[src/rtl/tt_um_blink_breathe.sv]
// tt_um_blink_breathe: breathing-LED controller fed by a 16-bit upstream blink counter.
// A duty ramp (UP -> HOLD_HI -> DOWN -> HOLD_LO) advances once per change of the
// counter's high byte; a PWM comparator uses the low byte as its phase reference.
// A watchdog flags a stalled upstream counter.
//
// Optional feature macro: BREATHE_GAMMA_EN (defined: PWM uses (duty*duty)>>8).
//
// Ports:
//   clk      - clock, shared with the upstream counter tile
//   rst_n    - asynchronous active-low reset
//   ena      - freezes all state except the input capture flops when low
//   ui_in    - upstream count[15:8]
//   uio_in   - upstream count[7:0]
//   uo_out   - [0] pwm_a, [1] pwm_b, [3:2] state, [4] tick, [5] stall, [7:6] duty[7:6]
//   uio_out  - constant 0x00
//   uio_oe   - constant 0x00 (bidirectional pins are inputs)
module tt_um_blink_breathe #(
    parameter int unsigned STEP       = 4,
    parameter int unsigned HOLD_TICKS = 16
) (
    input  logic       clk,
    input  logic       rst_n,
    input  logic       ena,
    input  logic [7:0] ui_in,
    input  logic [7:0] uio_in,
    output logic [7:0] uo_out,
    output logic [7:0] uio_out,
    output logic [7:0] uio_oe
);

    localparam int unsigned DUTY_W = 8;
    localparam int unsigned HOLD_W = 8;
    localparam int unsigned WD_W   = 10;

    localparam logic [1:0] ST_UP      = 2'd0;
    localparam logic [1:0] ST_HOLD_HI = 2'd1;
    localparam logic [1:0] ST_DOWN    = 2'd2;
    localparam logic [1:0] ST_HOLD_LO = 2'd3;

    localparam logic [DUTY_W-1:0] STEP_B    = DUTY_W'(STEP);
    localparam logic [DUTY_W-1:0] UP_LIMIT  = DUTY_W'(255 - STEP);
    localparam logic [HOLD_W-1:0] HOLD_LAST = HOLD_W'(HOLD_TICKS - 1);
    localparam logic [WD_W-1:0]   WD_MAX    = {WD_W{1'b1}};

    logic [7:0]        hi_q;
    logic [7:0]        hi_d;
    logic [7:0]        lo_q;
    logic [1:0]        prime_q;
    logic              tick_q;
    logic [1:0]        state;
    logic [1:0]        state_nx;
    logic [DUTY_W-1:0] duty;
    logic [DUTY_W-1:0] duty_nx;
    logic [HOLD_W-1:0] hold;
    logic [HOLD_W-1:0] hold_nx;
    logic [WD_W-1:0]   wd;
    logic [WD_W-1:0]   wd_nx;
    logic              pwm_a_q;
    logic              pwm_b_q;
    logic              tick_c;
    logic [DUTY_W-1:0] eff_c;

    // First captured byte after reset compares against the reset value of hi_d;
    // the priming pipeline keeps that artefact from producing a tick.
    assign tick_c = prime_q[1] & (hi_q != hi_d) & ena;

`ifdef BREATHE_GAMMA_EN
    logic [2*DUTY_W-1:0] duty_sq_c;
    assign duty_sq_c = (2*DUTY_W)'(duty) * (2*DUTY_W)'(duty);
    assign eff_c     = duty_sq_c[2*DUTY_W-1:DUTY_W];
`else
    assign eff_c = duty;
`endif

    // Input capture and tick pulse: run every cycle regardless of ena.
    always_ff @(posedge clk or negedge rst_n) begin
        if (!rst_n) begin
            hi_q    <= '0;
            hi_d    <= '0;
            lo_q    <= '0;
            prime_q <= '0;
            tick_q  <= 1'b0;
        end else begin
            hi_q    <= ui_in;
            hi_d    <= hi_q;
            lo_q    <= uio_in;
            prime_q <= {prime_q[0], 1'b1};
            tick_q  <= tick_c;
        end
    end

    // Ramp FSM, watchdog and PWM registers; all frozen while ena is low.
    always_ff @(posedge clk or negedge rst_n) begin
        if (!rst_n) begin
            state   <= ST_UP;
            duty    <= '0;
            hold    <= '0;
            wd      <= '0;
            pwm_a_q <= 1'b0;
            pwm_b_q <= 1'b0;
        end else if (ena) begin
            state   <= state_nx;
            duty    <= duty_nx;
            hold    <= hold_nx;
            wd      <= wd_nx;
            pwm_a_q <= (lo_q < eff_c);
            pwm_b_q <= (lo_q < ~eff_c);
        end
    end

    // Next-state logic for the duty ramp; compares are arranged so no wrap occurs.
    always_comb begin
        state_nx = state;
        duty_nx  = duty;
        hold_nx  = hold;
        if (tick_c) begin
            case (state)
                ST_UP: begin
                    if (duty > UP_LIMIT) begin
                        duty_nx  = '1;
                        state_nx = ST_HOLD_HI;
                        hold_nx  = '0;
                    end else begin
                        duty_nx = duty + STEP_B;
                    end
                end
                ST_HOLD_HI: begin
                    if (hold == HOLD_LAST) begin
                        state_nx = ST_DOWN;
                        hold_nx  = '0;
                    end else begin
                        hold_nx = hold + HOLD_W'(1);
                    end
                end
                ST_DOWN: begin
                    if (duty < STEP_B) begin
                        duty_nx  = '0;
                        state_nx = ST_HOLD_LO;
                        hold_nx  = '0;
                    end else begin
                        duty_nx = duty - STEP_B;
                    end
                end
                default: begin
                    if (hold == HOLD_LAST) begin
                        state_nx = ST_UP;
                        hold_nx  = '0;
                    end else begin
                        hold_nx = hold + HOLD_W'(1);
                    end
                end
            endcase
        end
    end

    // Watchdog: a tick always wins over saturation.
    always_comb begin
        wd_nx = wd;
        if (tick_c) begin
            wd_nx = '0;
        end else if (wd != WD_MAX) begin
            wd_nx = wd + WD_W'(1);
        end
    end

    assign uo_out  = {duty[7:6], wd[WD_W-1], tick_q, state, pwm_b_q, pwm_a_q};
    assign uio_out = 8'h00;
    assign uio_oe  = 8'h00;

endmodule

[config.mk]
export PLATFORM = ihp-sg13g2
export DESIGN_NAME = tt_um_blink_breathe
export DESIGN_NICKNAME = d
export VERILOG_FILES = /design/src/rtl/tt_um_blink_breathe.sv
export SDC_FILE = /design/constraint.sdc
export NUM_CORES = 1
export LEC_CHECK = 0
export ABC_AREA = 1
export ABC_CLOCK_PERIOD_IN_PS = 1880
export BUFFER_PORTS_ARGS = -buffer_cell sg13g2_buf_2
export CAP_MARGIN = 30
export CORE_ASPECT_RATIO = 1.5
export CORE_MARGIN = 24
export CORE_UTILIZATION = 23
export CTS_BUF_LIST = sg13g2_buf_16
export DETAILED_ROUTE_END_ITERATION = 12
export MAX_ROUTING_LAYER = Metal4
export PLACE_DENSITY = 0.38
export SYNTH_ARGS = -nofsm -noshare
export SYNTH_HDL_FRONTEND = slang
export SYNTH_SLANG_ARGS = --single-unit
[constraint.sdc]
create_clock -name clk -period 1.88 [get_ports clk]
set_input_delay 0.188 -clock clk [delete_from_list [all_inputs] [get_ports clk]]
set_output_delay 0.188 -clock clk [all_outputs]
set_load 0.05 [all_outputs]
==> results of run 1 <==
## cells by family (layout without fill, tap and decap cells)
group	count (synthesis)	in the layout
xor+xnor	18	18
simple gates	122	122
flops	56	56
buf+inv	61	84
compound gates	48	48
other cells	2	17
## sequential cells by signal (all words and copies together) (netlist names)
name / count
tick_q: 1
pwm_a_q: 1
hi_q: 8
lo_q: 8
duty: 7
prime_q: 2
hi_d: 8
wd: 10
hold: 8
pwm_b_q: 1
state: 2
## layout by cell type (no fill, tap or decap), drive strengths merged, types with 5 or more instances in the layout
master,synthesis,layout
nand3,17,17
xnor2,12,12
nor3,9,9
inv,33,33
a22oi,14,14
nor2b,5,5
tielo,1,16
o21ai,15,15
buf,28,51
nand2,53,53
a21oi,19,19
xor2,6,6
nand2b,5,5
dfrbpq,56,56
nand4,8,8
nor2,20,20
## layout make-up
class	count	area, µm²	share of cell area
tie cells	17	123	0.0221
repair buffers	42	361	0.0647
flip-flops and latches	56	2740	0.491
inverters	33	180	0.0322
multi-input cells	188	1770	0.317
clock buffers	9	408	0.0731
## power breakdown
group          switching [mW]  internal (mW)  total (mW)
clock                   0.333          0.696        1.03
combinational           0.457          0.267       0.724
sequential              0.120           1.85        1.97
## worst max-delay path by stage
| stage | startpoint | to | slack, ns | depth (start not counted) |
|---|---|---|---|---|
| 6_report | duty[3]$_DFFE_PN0P_ | hold[1]$_DFFE_PN0P_ | 0.43 | 11 |
| 2_1_floorplan | wd[0]$_DFFE_PN0P_ | wd[8]$_DFFE_PN0P_ | 0.68 | 10 |
| 5_1_grt | wd[0]$_DFFE_PN0P_ | wd[3]$_DFFE_PN0P_ | 0.27 | 9 |
| 3_3_place_gp | duty[3]$_DFFE_PN0P_ | hold[1]$_DFFE_PN0P_ | 0.43 | 11 |
| 3_5_place_dp | duty[3]$_DFFE_PN0P_ | hold[1]$_DFFE_PN0P_ | 0.40 | 11 |
| 4_1_cts | duty[3]$_DFFE_PN0P_ | hold[1]$_DFFE_PN0P_ | 0.39 | 11 |
## layer usage
layer   global-route usage  vias to the layer above  routed length, µm
Metal5                   -                        -                  0
Metal3              0.0486                       10               3700
Metal2              0.0806                      877               4690
Metal1                   -                     1099                  -
Metal4                   0                        0                 24
## per-stage QoR
stage	hold slack [ns]	cells
finish	0.110	345
global placement	0.185	336
floorplan	0.184	322
CTS	0.0837	345
detailed placement	0.186	336
global route	0.0808	345
## critical path: stages (launching register included)
cell,delay (ns)
sg13g2_dfrbpq_1,0.24
sg13g2_nor3_2,0.16
sg13g2_nand2_1,0.11
sg13g2_nor2_1,0.10
sg13g2_nand2_1,0.09
sg13g2_nand2_1,0.07
sg13g2_nand2b_1,0.08
sg13g2_nor2_2,0.15
sg13g2_inv_1,0.14
sg13g2_nor2b_1,0.11
sg13g2_nor2_1,0.05
sg13g2_nor2_1,0.05
==> flow_summary.html, run 1 <==
<table>
<tr><th>Metric</th><th>Value</th></tr>
<tr><th colspan="2">Outcome</th></tr>
<tr><td>Result of the run</td><td>finished, final reports clean</td></tr>
<tr><th colspan="2">Timing</th></tr>
<tr><td>Rel. slew slack</td><td>0.901</td></tr>
<tr><td>Number of setup violations in the final report</td><td>0</td></tr>
<tr><td>Max-fanout violation count</td><td>0</td></tr>
<tr><td>Final worst setup slack</td><td>0.426 ns</td></tr>
<tr><td>Worst clock skew on the final layout</td><td>0.00235 ns</td></tr>
<tr><td>Number of max-slew violations in the final report</td><td>0</td></tr>
<tr><td>Measured slew at the worst slew-check pin</td><td>0.249 ns</td></tr>
<tr><td>Final worst-path cycle share</td><td>0.773</td></tr>
<tr><td>Fmax</td><td>0.688 GHz</td></tr>
<tr><td>Final count of hold timing violations</td><td>0</td></tr>
<tr><td>Post-route setup TNS</td><td>0 ns</td></tr>
<tr><td>Setup repair after global routing missed its margin</td><td>false</td></tr>
<tr><td>Final period demand of the worst path</td><td>1.45 ns</td></tr>
<tr><th colspan="2">Global routing</th></tr>
<tr><td>Largest net degree at the start of global routing</td><td>9</td></tr>
<tr><td>Overall overflow remaining after global route</td><td>0</td></tr>
<tr><td>Number of antenna violations at the first check in global routing</td><td>0</td></tr>
<tr><td>Wire length of the first global-routing pass</td><td>13,100 µm</td></tr>
<tr><td>Number of global-route vias before repair</td><td>2,066</td></tr>
<tr><td>Overall global routing resource usage</td><td>0.0436</td></tr>
<tr><th colspan="2">Yosys</th></tr>
<tr><td>Synthesized-area fraction occupied by and/or/nand/nor cells</td><td>0.212</td></tr>
<tr><td>Post-synth design cell area</td><td>4920 µm²</td></tr>
<tr><td>Top post-synthesis cells by count</td><td>56 x sg13g2_dfrbpq_1, 49 x sg13g2_nand2_1, 33 x sg13g2_inv_1</td></tr>
<tr><td>Post-synth top area cell</td><td>sg13g2_dfrbpq_1</td></tr>
<tr><td>Sequential-to-total area share from yosys stat</td><td>0.558</td></tr>
<tr><td>Synth area leaders</td><td>sg13g2_dfrbpq_1 56%, sg13g2_nand2_1 7.2%, sg13g2_buf_1 3.7%</td></tr>
<tr><td>Flops &amp; latches, synth</td><td>56</td></tr>
<tr><td>Synth top area share</td><td>0.558</td></tr>
<tr><td>Multiplexer share of the synthesized area</td><td>0</td></tr>
<tr><td>Top-count cell post-synth</td><td>sg13g2_dfrbpq_1</td></tr>
<tr><td>Complex-gate fraction of the synthesized area</td><td>0.0936</td></tr>
<tr><td>Ys flop type</td><td>sg13g2_dfrbpq_1</td></tr>
<tr><td>Area share of xor/xnor cells in the synthesized design</td><td>0.0531</td></tr>
<tr><td>Dominant combinational cell family by area after synthesis</td><td>simple AND/OR/NAND/NOR gates</td></tr>
<tr><td>Mean cell area of the mapped netlist</td><td>16.0 µm²</td></tr>
<tr><td>Syn Inst Count</td><td>307</td></tr>
<tr><td>Post-synthesis cell type count</td><td>24</td></tr>
<tr><td>Count of warnings emitted by yosys</td><td>1</td></tr>
<tr><th colspan="2">Final layout</th></tr>
<tr><td>Number of fill cells</td><td>1,420</td></tr>
<tr><td>Final core utilization</td><td>0.270</td></tr>
<tr><td>Share of final-layout standard cells stronger than drive strength 1</td><td>0.130</td></tr>
<tr><td>Number of antenna diodes</td><td>0</td></tr>
<tr><td>Layout Cell Area excl Fill</td><td>5580 µm²</td></tr>
<tr><td>Post-layout nets</td><td>366</td></tr>
<tr><td>Post-synthesis to final-layout area growth</td><td>13.5%</td></tr>
<tr><th colspan="2">Floorplan</th></tr>
<tr><td>Starting utilization of the core area</td><td>0.238</td></tr>
<tr><td>Vert. Die Dim</td><td>227 µm</td></tr>
<tr><td>Tap cells</td><td>0</td></tr>
<tr><td>Number of rows created at floorplan</td><td>46</td></tr>
<tr><td>Die Outline Area</td><td>38,000 µm²</td></tr>
<tr><td>Area of the core</td><td>20,700 µm²</td></tr>
<tr><td>Die boundary width</td><td>167 µm</td></tr>
<tr><td>Number of I/O pins</td><td>43</td></tr>
<tr><th colspan="2">Setup path</th></tr>
<tr><td>Kind of end point of the critical path</td><td>flop</td></tr>
<tr><td>R2R setup slack</td><td>0.43 ns</td></tr>
<tr><td>Required time of the critical path</td><td>1.92 ns</td></tr>
<tr><td>Worst Reg-to-Reg Cells</td><td>11</td></tr>
<tr><td>Launch point of the worst reg-to-reg path</td><td>duty[3]$_DFFE_PN0P_</td></tr>
<tr><td>Critical path start-end classification</td><td>flop to flop</td></tr>
<tr><td>Worst R2R End</td><td>hold[1]$_DFFE_PN0P_</td></tr>
<tr><td>Launching element type of the critical path</td><td>flop</td></tr>
<tr><td>Highest net fanout along the worst path</td><td>8</td></tr>
<tr><td>Worst path arrival time</td><td>1.50 ns</td></tr>
<tr><th colspan="2">Power</th></tr>
<tr><td>Worst ir drop on vdd</td><td>5460 µV</td></tr>
<tr><td>Lkg Pwr</td><td>969 nW</td></tr>
<tr><td>Power density of the placed cells</td><td>666 nW/µm²</td></tr>
<tr><td>Sum of internal, switching and leakage power</td><td>3.72 mW</td></tr>
<tr><th colspan="2">Clock tree</th></tr>
<tr><td>H-tree level count</td><td>3</td></tr>
<tr><td>Root buffer selected by CTS</td><td>sg13g2_buf_16</td></tr>
<tr><td>CTS Hold Bufs</td><td>0</td></tr>
<tr><td>CTS buffer count</td><td>9</td></tr>
<tr><td>Buffers inserted during post-CTS setup optimization</td><td>0</td></tr>
<tr><td>Clock-pin transition on the worst setup and hold timing paths</td><td>0.02 ns</td></tr>
<tr><td>CTS resizes</td><td>0</td></tr>
<tr><td>CTS max path bufs</td><td>2</td></tr>
<tr><td>Clock latency on the worst-skew pair</td><td>0.16 ns</td></tr>
<tr><td>TritonCTS clock tree</td><td>done</td></tr>
<tr><td>Clock sink count</td><td>56</td></tr>
<tr><th colspan="2">Place</th></tr>
<tr><td>Detail Placement HPWL</td><td>6530 µm</td></tr>
<tr><td>Buffers on Ports</td><td>26</td></tr>
<tr><td>Global placer's final weighted congestion</td><td>0.626</td></tr>
<tr><td>Setup WS pre-CTS</td><td>0.400 ns</td></tr>
<tr><td>Cell area after placement</td><td>5170 µm²</td></tr>
<tr><th colspan="2">Drt</th></tr>
<tr><td>First-pass iteration count of the detailed router</td><td>4</td></tr>
<tr><td>Total number of vias</td><td>1,986</td></tr>
<tr><td>Antenna Violating Nets Remaining</td><td>0</td></tr>
<tr><td>Avg Vias per Cell</td><td>5.76</td></tr>
<tr><td>Detail-routed net length per standard cell</td><td>24.4 µm</td></tr>
<tr><td>Iter 0 DRT Violations</td><td>73</td></tr>
<tr><td>DRC violation count after routing</td><td>0</td></tr>
<tr><td>Wire length after detailed routing</td><td>8410 µm</td></tr>
<tr><th colspan="2">Hold path</th></tr>
<tr><td>Worst hold path stage count</td><td>1</td></tr>
<tr><td>Worst min-delay path class</td><td>input pin to flop</td></tr>
<tr><td>Destination of the worst hold path</td><td>lo_q[6]$_DFF_PN0_</td></tr>
<tr><td>HP Start</td><td>uio_in[6]</td></tr>
<tr><th colspan="2">Job</th></tr>
<tr><td>Maximum Capacitance Violations</td><td>0</td></tr>
</table>
No activity file was read; power rests on OpenSTA's default activity.
==> inputs of run 2 (changes only) <==
ABC_CLOCK_PERIOD_IN_PS = 1500   (was 1880)
clock period = 1.5 ns   (was 1.88 ns; I/O delays follow)
==> run 2 against run 1 <==
  * Core utilization is 0.63 points higher
  * First-iteration DRC count is 5.5% lower
  * Sequential share of layout area is 1.1 points lower
  * Via count is 5.2% higher
  * Register-to-register slack worse by 0.27 ns
  * Worst hold slack worse by 0.041 ns
  * Sequential power is 24% higher
  * Critical path type unchanged
  * Largest cell class unchanged
==> flow_summary.html, run 2 (same netlist as run 1, synthesis figures left out) <==
<table>
<tr><th>Metric</th><th>Value</th></tr>
<tr><th colspan="2">Power</th></tr>
<tr><td>Worst ir drop on vdd</td><td>8020 µV (+47%)</td></tr>
<tr><td>Share of total power in the clock network</td><td>0.275 (-0.002)</td></tr>
<tr><td>Switching share of total power</td><td>0.245 (+0.000555)</td></tr>
<tr><td>Sequential fraction of design power</td><td>0.521 (-0.008)</td></tr>
<tr><td>Lkg Pwr</td><td>957 nW (-1.3%)</td></tr>
<tr><td>Power Internal</td><td>3.54 mW (+26%)</td></tr>
<tr><td>Switching power</td><td>1.15 mW (+26%)</td></tr>
<tr><td>Portion of total power attributed to combinational logic</td><td>0.204 (+0.009)</td></tr>
<tr><td>Power density of the placed cells</td><td>822 nW/µm² (+23%)</td></tr>
<tr><th colspan="2">Final layout</th></tr>
<tr><td>Commonest non-fill, non-tap cell in the layout</td><td>sg13g2_dfrbpq_1</td></tr>
<tr><td>Number of fill cells</td><td>1,441 (+1.5%)</td></tr>
<tr><td>Post-synthesis to final-layout area growth</td><td>16.2%</td></tr>
<tr><td>Top library cells by usage in the layout, fill and taps aside</td><td>56 x sg13g2_dfrbpq_1, 49 x sg13g2_nand2_1, 32 x sg13g2_inv_1</td></tr>
<tr><td>Number of antenna diodes</td><td>0 (unchanged)</td></tr>
<tr><td>Layout Cell Area excl Fill</td><td>5710 µm² (+2.3%)</td></tr>
<tr><td>Seq. cell area</td><td>2740 µm² (unchanged)</td></tr>
<tr><td>Max FFs per register</td><td>10 (unchanged)</td></tr>
<tr><td>Area occupied by multi-input gates</td><td>1770 µm² (unchanged)</td></tr>
<tr><td>Share of final-layout standard cells stronger than drive strength 1</td><td>0.139 (+0.00884)</td></tr>
<tr><td>Register name with the most flops</td><td>wd</td></tr>
<tr><td>Post-layout nets</td><td>380 (+3.8%)</td></tr>
<tr><th colspan="2">Setup path</th></tr>
<tr><td>Start point of the critical path</td><td>duty[4]$_DFFE_PN0P_</td></tr>
<tr><td>Worst R2R End</td><td>hold[5]$_DFFE_PN0P_</td></tr>
<tr><td>Kind of end point of the critical path</td><td>flop</td></tr>
<tr><td>Critical path start-end classification</td><td>flop to flop</td></tr>
<tr><td>Longest individual stage delay on the worst path</td><td>0.21 ns (-0.03 ns)</td></tr>
<tr><td>Worst Reg-to-Reg Cells</td><td>10 (-1)</td></tr>
<tr><td>Worst path arrival time</td><td>1.39 ns (-0.11 ns)</td></tr>
<tr><td>Required time of the critical path</td><td>1.54 ns (-0.38 ns)</td></tr>
<tr><td>Library cell appearing most often on the critical path</td><td>sg13g2_nand2_1</td></tr>
<tr><td>Critical path cell sequence</td><td>nor3_2 &gt; nand2_1 &gt; nor2_1 &gt; nand2_1 &gt; nand2_1 &gt; nand2b_1 &gt; nor2_2 &gt; buf_4 &gt; nand3_1 &gt; a21oi_1</td></tr>
<tr><td>R2R setup slack</td><td>0.15 ns (-0.27 ns)</td></tr>
<tr><td>Launch point of the worst reg-to-reg path</td><td>duty[4]$_DFFE_PN0P_</td></tr>
<tr><td>Launching element type of the critical path</td><td>flop</td></tr>
<tr><td>Highest net fanout along the worst path</td><td>8 (unchanged)</td></tr>
<tr><td>Cell with the largest stage delay on the worst path</td><td>sg13g2_dfrbpq_1</td></tr>
<tr><td>Destination of the critical timing path</td><td>hold[5]$_DFFE_PN0P_</td></tr>
<tr><th colspan="2">Clock tree</th></tr>
<tr><td>Root buffer selected by CTS</td><td>sg13g2_buf_16</td></tr>
<tr><td>CTS buffer count</td><td>9 (unchanged)</td></tr>
<tr><td>CTS resizes</td><td>0 (unchanged)</td></tr>
<tr><td>CTS max path bufs</td><td>2 (unchanged)</td></tr>
<tr><td>Buffers inserted during post-CTS setup optimization</td><td>0 (unchanged)</td></tr>
<tr><td>CTS Hold Bufs</td><td>0 (unchanged)</td></tr>
<tr><td>TritonCTS clock tree</td><td>done</td></tr>
<tr><td>Clock-pin transition on the worst setup and hold timing paths</td><td>0.02 ns (about the same)</td></tr>
<tr><td>Clock latency on the worst-skew pair</td><td>0.17 ns (about the same)</td></tr>
<tr><td>Clock sink count</td><td>56 (unchanged)</td></tr>
<tr><td>H-tree level count</td><td>3 (unchanged)</td></tr>
<tr><th colspan="2">Outcome</th></tr>
<tr><td>Result of the run</td><td>finished, final reports clean</td></tr>
<tr><th colspan="2">Timing</th></tr>
<tr><td>Final worst-path cycle share</td><td>0.899 (+0.125)</td></tr>
<tr><td>Fmax</td><td>0.742 GHz (+7.9%)</td></tr>
<tr><td>Final count of hold timing violations</td><td>0 (unchanged)</td></tr>
<tr><td>Worst clock skew on the final layout</td><td>0.00535 ns (+0.00300 ns)</td></tr>
<tr><td>Rel. slew slack</td><td>0.919 (+0.0183)</td></tr>
<tr><td>Setup repair after global routing missed its margin</td><td>false</td></tr>
<tr><td>Number of max-slew violations in the final report</td><td>0 (unchanged)</td></tr>
<tr><td>Max-fanout violation count</td><td>0 (unchanged)</td></tr>
<tr><td>Measured slew at the worst slew-check pin</td><td>0.203 ns (-0.0460 ns)</td></tr>
<tr><td>Final period demand of the worst path</td><td>1.35 ns (-0.106 ns)</td></tr>
<tr><td>Post-route setup TNS</td><td>0 ns (unchanged)</td></tr>
<tr><td>Number of setup violations in the final report</td><td>0 (unchanged)</td></tr>
<tr><th colspan="2">Floorplan</th></tr>
<tr><td>Number of I/O pins</td><td>43 (unchanged)</td></tr>
<tr><td>Vert. Die Dim</td><td>227 µm (unchanged)</td></tr>
<tr><td>Die boundary width</td><td>167 µm (unchanged)</td></tr>
<tr><td>Die Outline Area</td><td>38,000 µm² (unchanged)</td></tr>
<tr><td>Starting utilization of the core area</td><td>0.238 (unchanged)</td></tr>
<tr><td>Number of rows created at floorplan</td><td>46 (unchanged)</td></tr>
<tr><td>Area of the core</td><td>20,700 µm² (unchanged)</td></tr>
<tr><td>Tap cells</td><td>0 (unchanged)</td></tr>
<tr><th colspan="2">Hold path</th></tr>
<tr><td>Worst min-delay path class</td><td>input pin to flop</td></tr>
<tr><th colspan="2">Global routing</th></tr>
<tr><td>Number of antenna violations at the first check in global routing</td><td>0 (unchanged)</td></tr>
<tr><td>Number of global-route vias before repair</td><td>2,199 (+6.4%)</td></tr>
<tr><td>Largest net degree at the start of global routing</td><td>9 (unchanged)</td></tr>
<tr><td>Overall overflow remaining after global route</td><td>0 (unchanged)</td></tr>
<tr><td>Wire length of the first global-routing pass</td><td>13,800 µm (+4.9%)</td></tr>
<tr><td>Overall global routing resource usage</td><td>0.0461 (+0.00250)</td></tr>
<tr><th colspan="2">Drt</th></tr>
<tr><td>Total number of vias</td><td>2,089 (+5.2%)</td></tr>
<tr><td>Iter 0 DRT Violations</td><td>69 (-5.5%)</td></tr>
<tr><td>Detail-routed net length per standard cell</td><td>24.4 µm (about the same)</td></tr>
<tr><td>Avg Vias per Cell</td><td>5.82 (+1.1%)</td></tr>
<tr><td>DRC violation count after routing</td><td>0 (unchanged)</td></tr>
<tr><td>First-pass iteration count of the detailed router</td><td>4 (unchanged)</td></tr>
<tr><td>Antenna Violating Nets Remaining</td><td>0 (unchanged)</td></tr>
<tr><td>Wire length after detailed routing</td><td>8760 µm (+4.1%)</td></tr>
<tr><th colspan="2">Job</th></tr>
<tr><td>Maximum Capacitance Violations</td><td>0 (unchanged)</td></tr>
<tr><th colspan="2">Place</th></tr>
<tr><td>Buffers on Ports</td><td>26 (unchanged)</td></tr>
<tr><td>Global placer's final weighted congestion</td><td>0.625 (about the same)</td></tr>
<tr><td>Detail Placement HPWL</td><td>6830 µm (+4.7%)</td></tr>
<tr><td>Cell area after placement</td><td>5300 µm² (+2.4%)</td></tr>
</table>
-- run 2: layout make-up --
class	count	share of cell area
multi-input combinational	188	0.309
sequential	56	0.480
inverter	33	0.0318
clock buffer	9	0.0715
tie	17	0.0216
timing repair buffer	56	0.0857
-- run 2: layer usage --
metal | GRT usage | vias to the layer above | wire length (µm) | share of wire
Metal3 | 0.0509 | 33 | 3830 | 0.44
Metal2 | 0.0859 | 928 | 4740 | 0.54
Metal5 | - | - | 0 | 0
Metal1 | - | 1128 | - | -
Metal4 | 0 | 0 | 191 | 0.022
-- run 2: worst min-delay path by stage --
stage / startpoint / end / slack (ns) / cells after the start
after floorplan: ui_in[0] / hi_q[0]$_DFF_PN0_ / 0.18 / 0
after global placement: prime_q[0]$_DFF_PN0_ / prime_q[1]$_DFF_PN0_ / 0.19 / 0
after detailed placement: prime_q[0]$_DFF_PN0_ / prime_q[1]$_DFF_PN0_ / 0.19 / 0
after CTS: ui_in[0] / hi_q[0]$_DFF_PN0_ / 0.04 / 1
after global routing: ui_in[7] / hi_q[7]$_DFF_PN0_ / 0.03 / 1
final: ui_in[1] / hi_q[1]$_DFF_PN0_ / 0.07 / 1
-- run 2: power groups by stage --
stage               clock network [mW]  logic, mW  registers [mW]
global route                      1.39       1.08            2.48
floorplan                            0      0.682            2.47
detailed placement                   0      0.965            2.47
finish                            1.29      0.959            2.44
global placement                     0      0.974            2.46
CTS                               1.33      0.970            2.45
-- run 2: stage by stage --
step,cells,setup slack [ns],utilization,power [mW],hold WS [ns]
global route,359,0.00577,0.276,4.95,0.0311
CTS,359,0.127,0.276,4.75,0.0359
detailed placement,350,0.137,0.256,3.43,0.193
finish,359,0.152,0.276,4.69,0.0688
floorplan,322,0.297,-,3.16,0.182
global placement,350,0.186,0.256,3.43,0.186
-- run 2: critical path, delay by kind of cell, from the launching register on --
family / cells / cell delay, ns
buf+inv: 1 / 0.16
flops: 1 / 0.21
simple gates: 8 / 0.79
compound gates: 1 / 0.07
==> inputs of run 3 (changes only) <==
CORE_UTILIZATION = 57   (was 23)
PLACE_DENSITY = 0.81   (was 0.38)
==> run 3 against run 2 <==
  * Design area fell by 1.3%
  * Core utilization rose by 40 points
  * Cell count fell by 1.7%
  * Global-route usage rose by 3.4 points
  * Non-clock buffer count fell by 6
  * Critical path depth did not move
  * Sequential cell count did not move
  * Clock skew fell by 0.0034 ns
  * Clock-buffer cell count did not move
  * Critical path type unchanged
  * Largest cell class unchanged
==> flow_summary.html, run 3 (same netlist as run 1, synthesis figures left out) <==
<table>
<tr><th>Metric</th><th>Value</th></tr>
<tr><th colspan="2">Timing</th></tr>
<tr><td>Worst clock skew on the final layout</td><td>0.00195 ns (-0.00340 ns)</td></tr>
<tr><td>Final period demand of the worst path</td><td>1.34 ns (-0.00484 ns)</td></tr>
<tr><td>Measured slew at the worst slew-check pin</td><td>0.251 ns (+0.0483 ns)</td></tr>
<tr><td>Number of setup violations in the final report</td><td>0 (unchanged)</td></tr>
<tr><td>Post-route setup TNS</td><td>0 ns (unchanged)</td></tr>
<tr><td>Rel. slew slack</td><td>0.900 (-0.0193)</td></tr>
<tr><td>Max-fanout violation count</td><td>0 (unchanged)</td></tr>
<tr><td>Fmax</td><td>0.744 GHz (+0.36%)</td></tr>
<tr><td>Number of max-slew violations in the final report</td><td>0 (unchanged)</td></tr>
<tr><td>Final count of hold timing violations</td><td>0 (unchanged)</td></tr>
<tr><td>Final worst-path cycle share</td><td>0.895 (-0.00323)</td></tr>
<tr><td>Worst hold slack after final layout</td><td>0.0750 ns (+0.00620 ns)</td></tr>
<tr><td>Setup repair after global routing missed its margin</td><td>false</td></tr>
<tr><th colspan="2">Final layout</th></tr>
<tr><td>Share of final-layout standard cells stronger than drive strength 1</td><td>0.133 (-0.00613)</td></tr>
<tr><td>Post-synthesis to final-layout area growth</td><td>14.6%</td></tr>
<tr><td>Fin cells</td><td>353 (-1.7%)</td></tr>
<tr><td>Number of antenna diodes</td><td>0 (unchanged)</td></tr>
<tr><td>Register name with the most flops</td><td>wd</td></tr>
<tr><td>Commonest non-fill, non-tap cell in the layout</td><td>sg13g2_dfrbpq_1</td></tr>
<tr><td>Post-layout nets</td><td>374 (-1.6%)</td></tr>
<tr><td>Top library cells by usage in the layout, fill and taps aside</td><td>56 x sg13g2_dfrbpq_1, 49 x sg13g2_nand2_1, 32 x sg13g2_inv_1</td></tr>
<tr><td>Max FFs per register</td><td>10 (unchanged)</td></tr>
<tr><td>Final core utilization</td><td>0.678 (+0.402)</td></tr>
<tr><th colspan="2">Drt</th></tr>
<tr><td>Total number of vias</td><td>2,059 (-1.4%)</td></tr>
<tr><td>Avg Vias per Cell</td><td>5.83 (+0.24%)</td></tr>
<tr><td>Wire length after detailed routing</td><td>7980 µm (-8.9%)</td></tr>
<tr><td>Antenna Violating Nets Remaining</td><td>0 (unchanged)</td></tr>
<tr><td>First-pass iteration count of the detailed router</td><td>4 (unchanged)</td></tr>
<tr><td>Iter 0 DRT Violations</td><td>72 (+4.3%)</td></tr>
<tr><td>DRC violation count after routing</td><td>0 (unchanged)</td></tr>
<tr><td>Detail-routed net length per standard cell</td><td>22.6 µm (-7.4%)</td></tr>
<tr><th colspan="2">Floorplan</th></tr>
<tr><td>Tap cells</td><td>0 (unchanged)</td></tr>
<tr><td>Vert. Die Dim</td><td>162 µm (-29%)</td></tr>
<tr><td>Die boundary width</td><td>124 µm (-26%)</td></tr>
<tr><td>Die Outline Area</td><td>20,000 µm² (-47%)</td></tr>
<tr><td>Number of I/O pins</td><td>43 (unchanged)</td></tr>
<tr><td>Starting utilization of the core area</td><td>0.592 (+0.354)</td></tr>
<tr><td>Area of the core</td><td>8310 µm² (-60%)</td></tr>
<tr><td>Number of rows created at floorplan</td><td>29 (-37%)</td></tr>
<tr><th colspan="2">Setup path</th></tr>
<tr><td>Library cell appearing most often on the critical path</td><td>sg13g2_nand2_1</td></tr>
<tr><td>Launch point of the worst reg-to-reg path</td><td>duty[3]$_DFFE_PN0P_</td></tr>
<tr><td>Highest net fanout along the worst path</td><td>8 (unchanged)</td></tr>
<tr><td>Worst R2R End</td><td>hold[6]$_DFFE_PN0P_</td></tr>
<tr><td>Worst path arrival time</td><td>1.38 ns (about the same)</td></tr>
<tr><td>Longest individual stage delay on the worst path</td><td>0.24 ns (+0.03 ns)</td></tr>
<tr><td>Worst Reg-to-Reg Cells</td><td>10 (unchanged)</td></tr>
<tr><td>Critical path start-end classification</td><td>flop to flop</td></tr>
<tr><td>Critical path cell sequence</td><td>nor3_2 &gt; nand2_1 &gt; nor2_1 &gt; nand2_1 &gt; nand2_1 &gt; nand2b_1 &gt; nor2_2 &gt; buf_2 &gt; buf_1 &gt; o21ai_1</td></tr>
<tr><td>Launching element type of the critical path</td><td>flop</td></tr>
<tr><td>Cell with the largest stage delay on the worst path</td><td>sg13g2_dfrbpq_1</td></tr>
<tr><td>R2R setup slack</td><td>0.16 ns (about the same)</td></tr>
<tr><td>Kind of end point of the critical path</td><td>flop</td></tr>
<tr><td>Required time of the critical path</td><td>1.54 ns (about the same)</td></tr>
<tr><th colspan="2">Clock tree</th></tr>
<tr><td>CTS buffer count</td><td>9 (unchanged)</td></tr>
<tr><td>Clock sink count</td><td>56 (unchanged)</td></tr>
<tr><td>H-tree level count</td><td>3 (unchanged)</td></tr>
<tr><td>CTS Hold Bufs</td><td>0 (unchanged)</td></tr>
<tr><td>Root buffer selected by CTS</td><td>sg13g2_buf_16</td></tr>
<tr><td>CTS max path bufs</td><td>2 (unchanged)</td></tr>
<tr><td>TritonCTS clock tree</td><td>done</td></tr>
<tr><td>Clock-pin transition on the worst setup and hold timing paths</td><td>0.02 ns (about the same)</td></tr>
<tr><td>Clock latency on the worst-skew pair</td><td>0.16 ns (about the same)</td></tr>
<tr><th colspan="2">Place</th></tr>
<tr><td>Buffers on Ports</td><td>26 (unchanged)</td></tr>
<tr><td>Detail Placement HPWL</td><td>6220 µm (-9.1%)</td></tr>
<tr><td>Global placer's final weighted congestion</td><td>0.617 (-1.3%)</td></tr>
<tr><td>Dpl cells</td><td>344 (-1.7%)</td></tr>
<tr><th colspan="2">Hold path</th></tr>
<tr><td>HP Start</td><td>ui_in[4]</td></tr>
<tr><td>Worst min-delay path class</td><td>input pin to flop</td></tr>
<tr><td>Destination of the worst hold path</td><td>hi_q[4]$_DFF_PN0_</td></tr>
<tr><td>Worst hold path stage count</td><td>1 (unchanged)</td></tr>
<tr><th colspan="2">Global routing</th></tr>
<tr><td>Number of antenna violations at the first check in global routing</td><td>0 (unchanged)</td></tr>
<tr><td>Overall global routing resource usage</td><td>0.0803 (+0.0342)</td></tr>
<tr><td>Overall overflow remaining after global route</td><td>0 (unchanged)</td></tr>
<tr><td>Largest net degree at the start of global routing</td><td>9 (unchanged)</td></tr>
<tr><td>Number of global-route vias before repair</td><td>2,046 (-7.0%)</td></tr>
<tr><td>Wire length of the first global-routing pass</td><td>12,900 µm (-6.2%)</td></tr>
<tr><th colspan="2">Power</th></tr>
<tr><td>Lkg Pwr</td><td>201 nW (-79%)</td></tr>
<tr><td>Worst ir drop on vdd</td><td>14,600 µV (+81%)</td></tr>
<tr><td>Power density of the placed cells</td><td>828 nW/µm² (+0.76%)</td></tr>
<tr><th colspan="2">Outcome</th></tr>
<tr><td>Result of the run</td><td>finished, final reports clean</td></tr>
<tr><th colspan="2">Job</th></tr>
<tr><td>Maximum Capacitance Violations</td><td>0 (unchanged)</td></tr>
</table>
## run 3: what timing repair did
item,in CTS,in global routing
hold endpoints to repair,0,0
gates resized for setup,0,2
setup endpoints to repair,0,7
setup buffers,0,0
## run 3: metrics by stage
| step | cell area, µm² | power, mW | setup slack, ns |
|---|---|---|---|
| after detailed placement | 5230 | 3.39 | 0.112 |
| final | 5640 | 4.67 | 0.157 |
| after global placement | 5230 | 3.35 | 0.181 |
| after global routing | 5640 | 4.88 | 0.0180 |
| after floorplan | 5030 | 3.16 | 0.297 |
| after CTS | 5640 | 4.68 | 0.114 |
## run 3: final cells by class
type	count	area, µm²
clock buffers	9	408
fillers	407	2670
inverters	33	181
multi-input cells	188	1770
flip-flops and latches	56	2740
tie cells	17	123
repair buffers	50	415
## run 3: worst max-delay path, delay by kind of cell, from the launching register on
family | cells | cell delay, ns
flops | 1 | 0.24
buf+inv | 2 | 0.25
simple gates | 7 | 0.68
compound gates | 1 | 0.06
## run 3: how the worst max path moves through the flow
stage                              startpoint             endpoint  slack, ns  cells past startpoint
final                     duty[3]$_DFFE_PN0P_  hold[6]$_DFFE_PN0P_       0.16                     10
after CTS                 duty[3]$_DFFE_PN0P_  hold[5]$_DFFE_PN0P_       0.11                     10
after global routing      duty[3]$_DFFE_PN0P_  hold[5]$_DFFE_PN0P_       0.02                     10
after detailed placement  duty[3]$_DFFE_PN0P_  hold[6]$_DFFE_PN0P_       0.11                     10
after floorplan             wd[0]$_DFFE_PN0P_    wd[8]$_DFFE_PN0P_       0.30                     10
after global placement    duty[3]$_DFFE_PN0P_  hold[5]$_DFFE_PN0P_       0.18                     10
## run 3: where the power goes
group          switching, mW  internal (mW)
sequential             0.151           2.31
combinational          0.585          0.342
clock                  0.404          0.871
total                   1.14           3.53
## run 3: per-layer routing
metal	track usage	wire [µm]	part of all wire	vias up
Metal1	-	-	-	1112
Metal2	0.166	4800	0.60	898
Metal3	0.0754	2970	0.37	49
Metal4	0.000466	199	0.025	0
Metal5	-	0	0	-
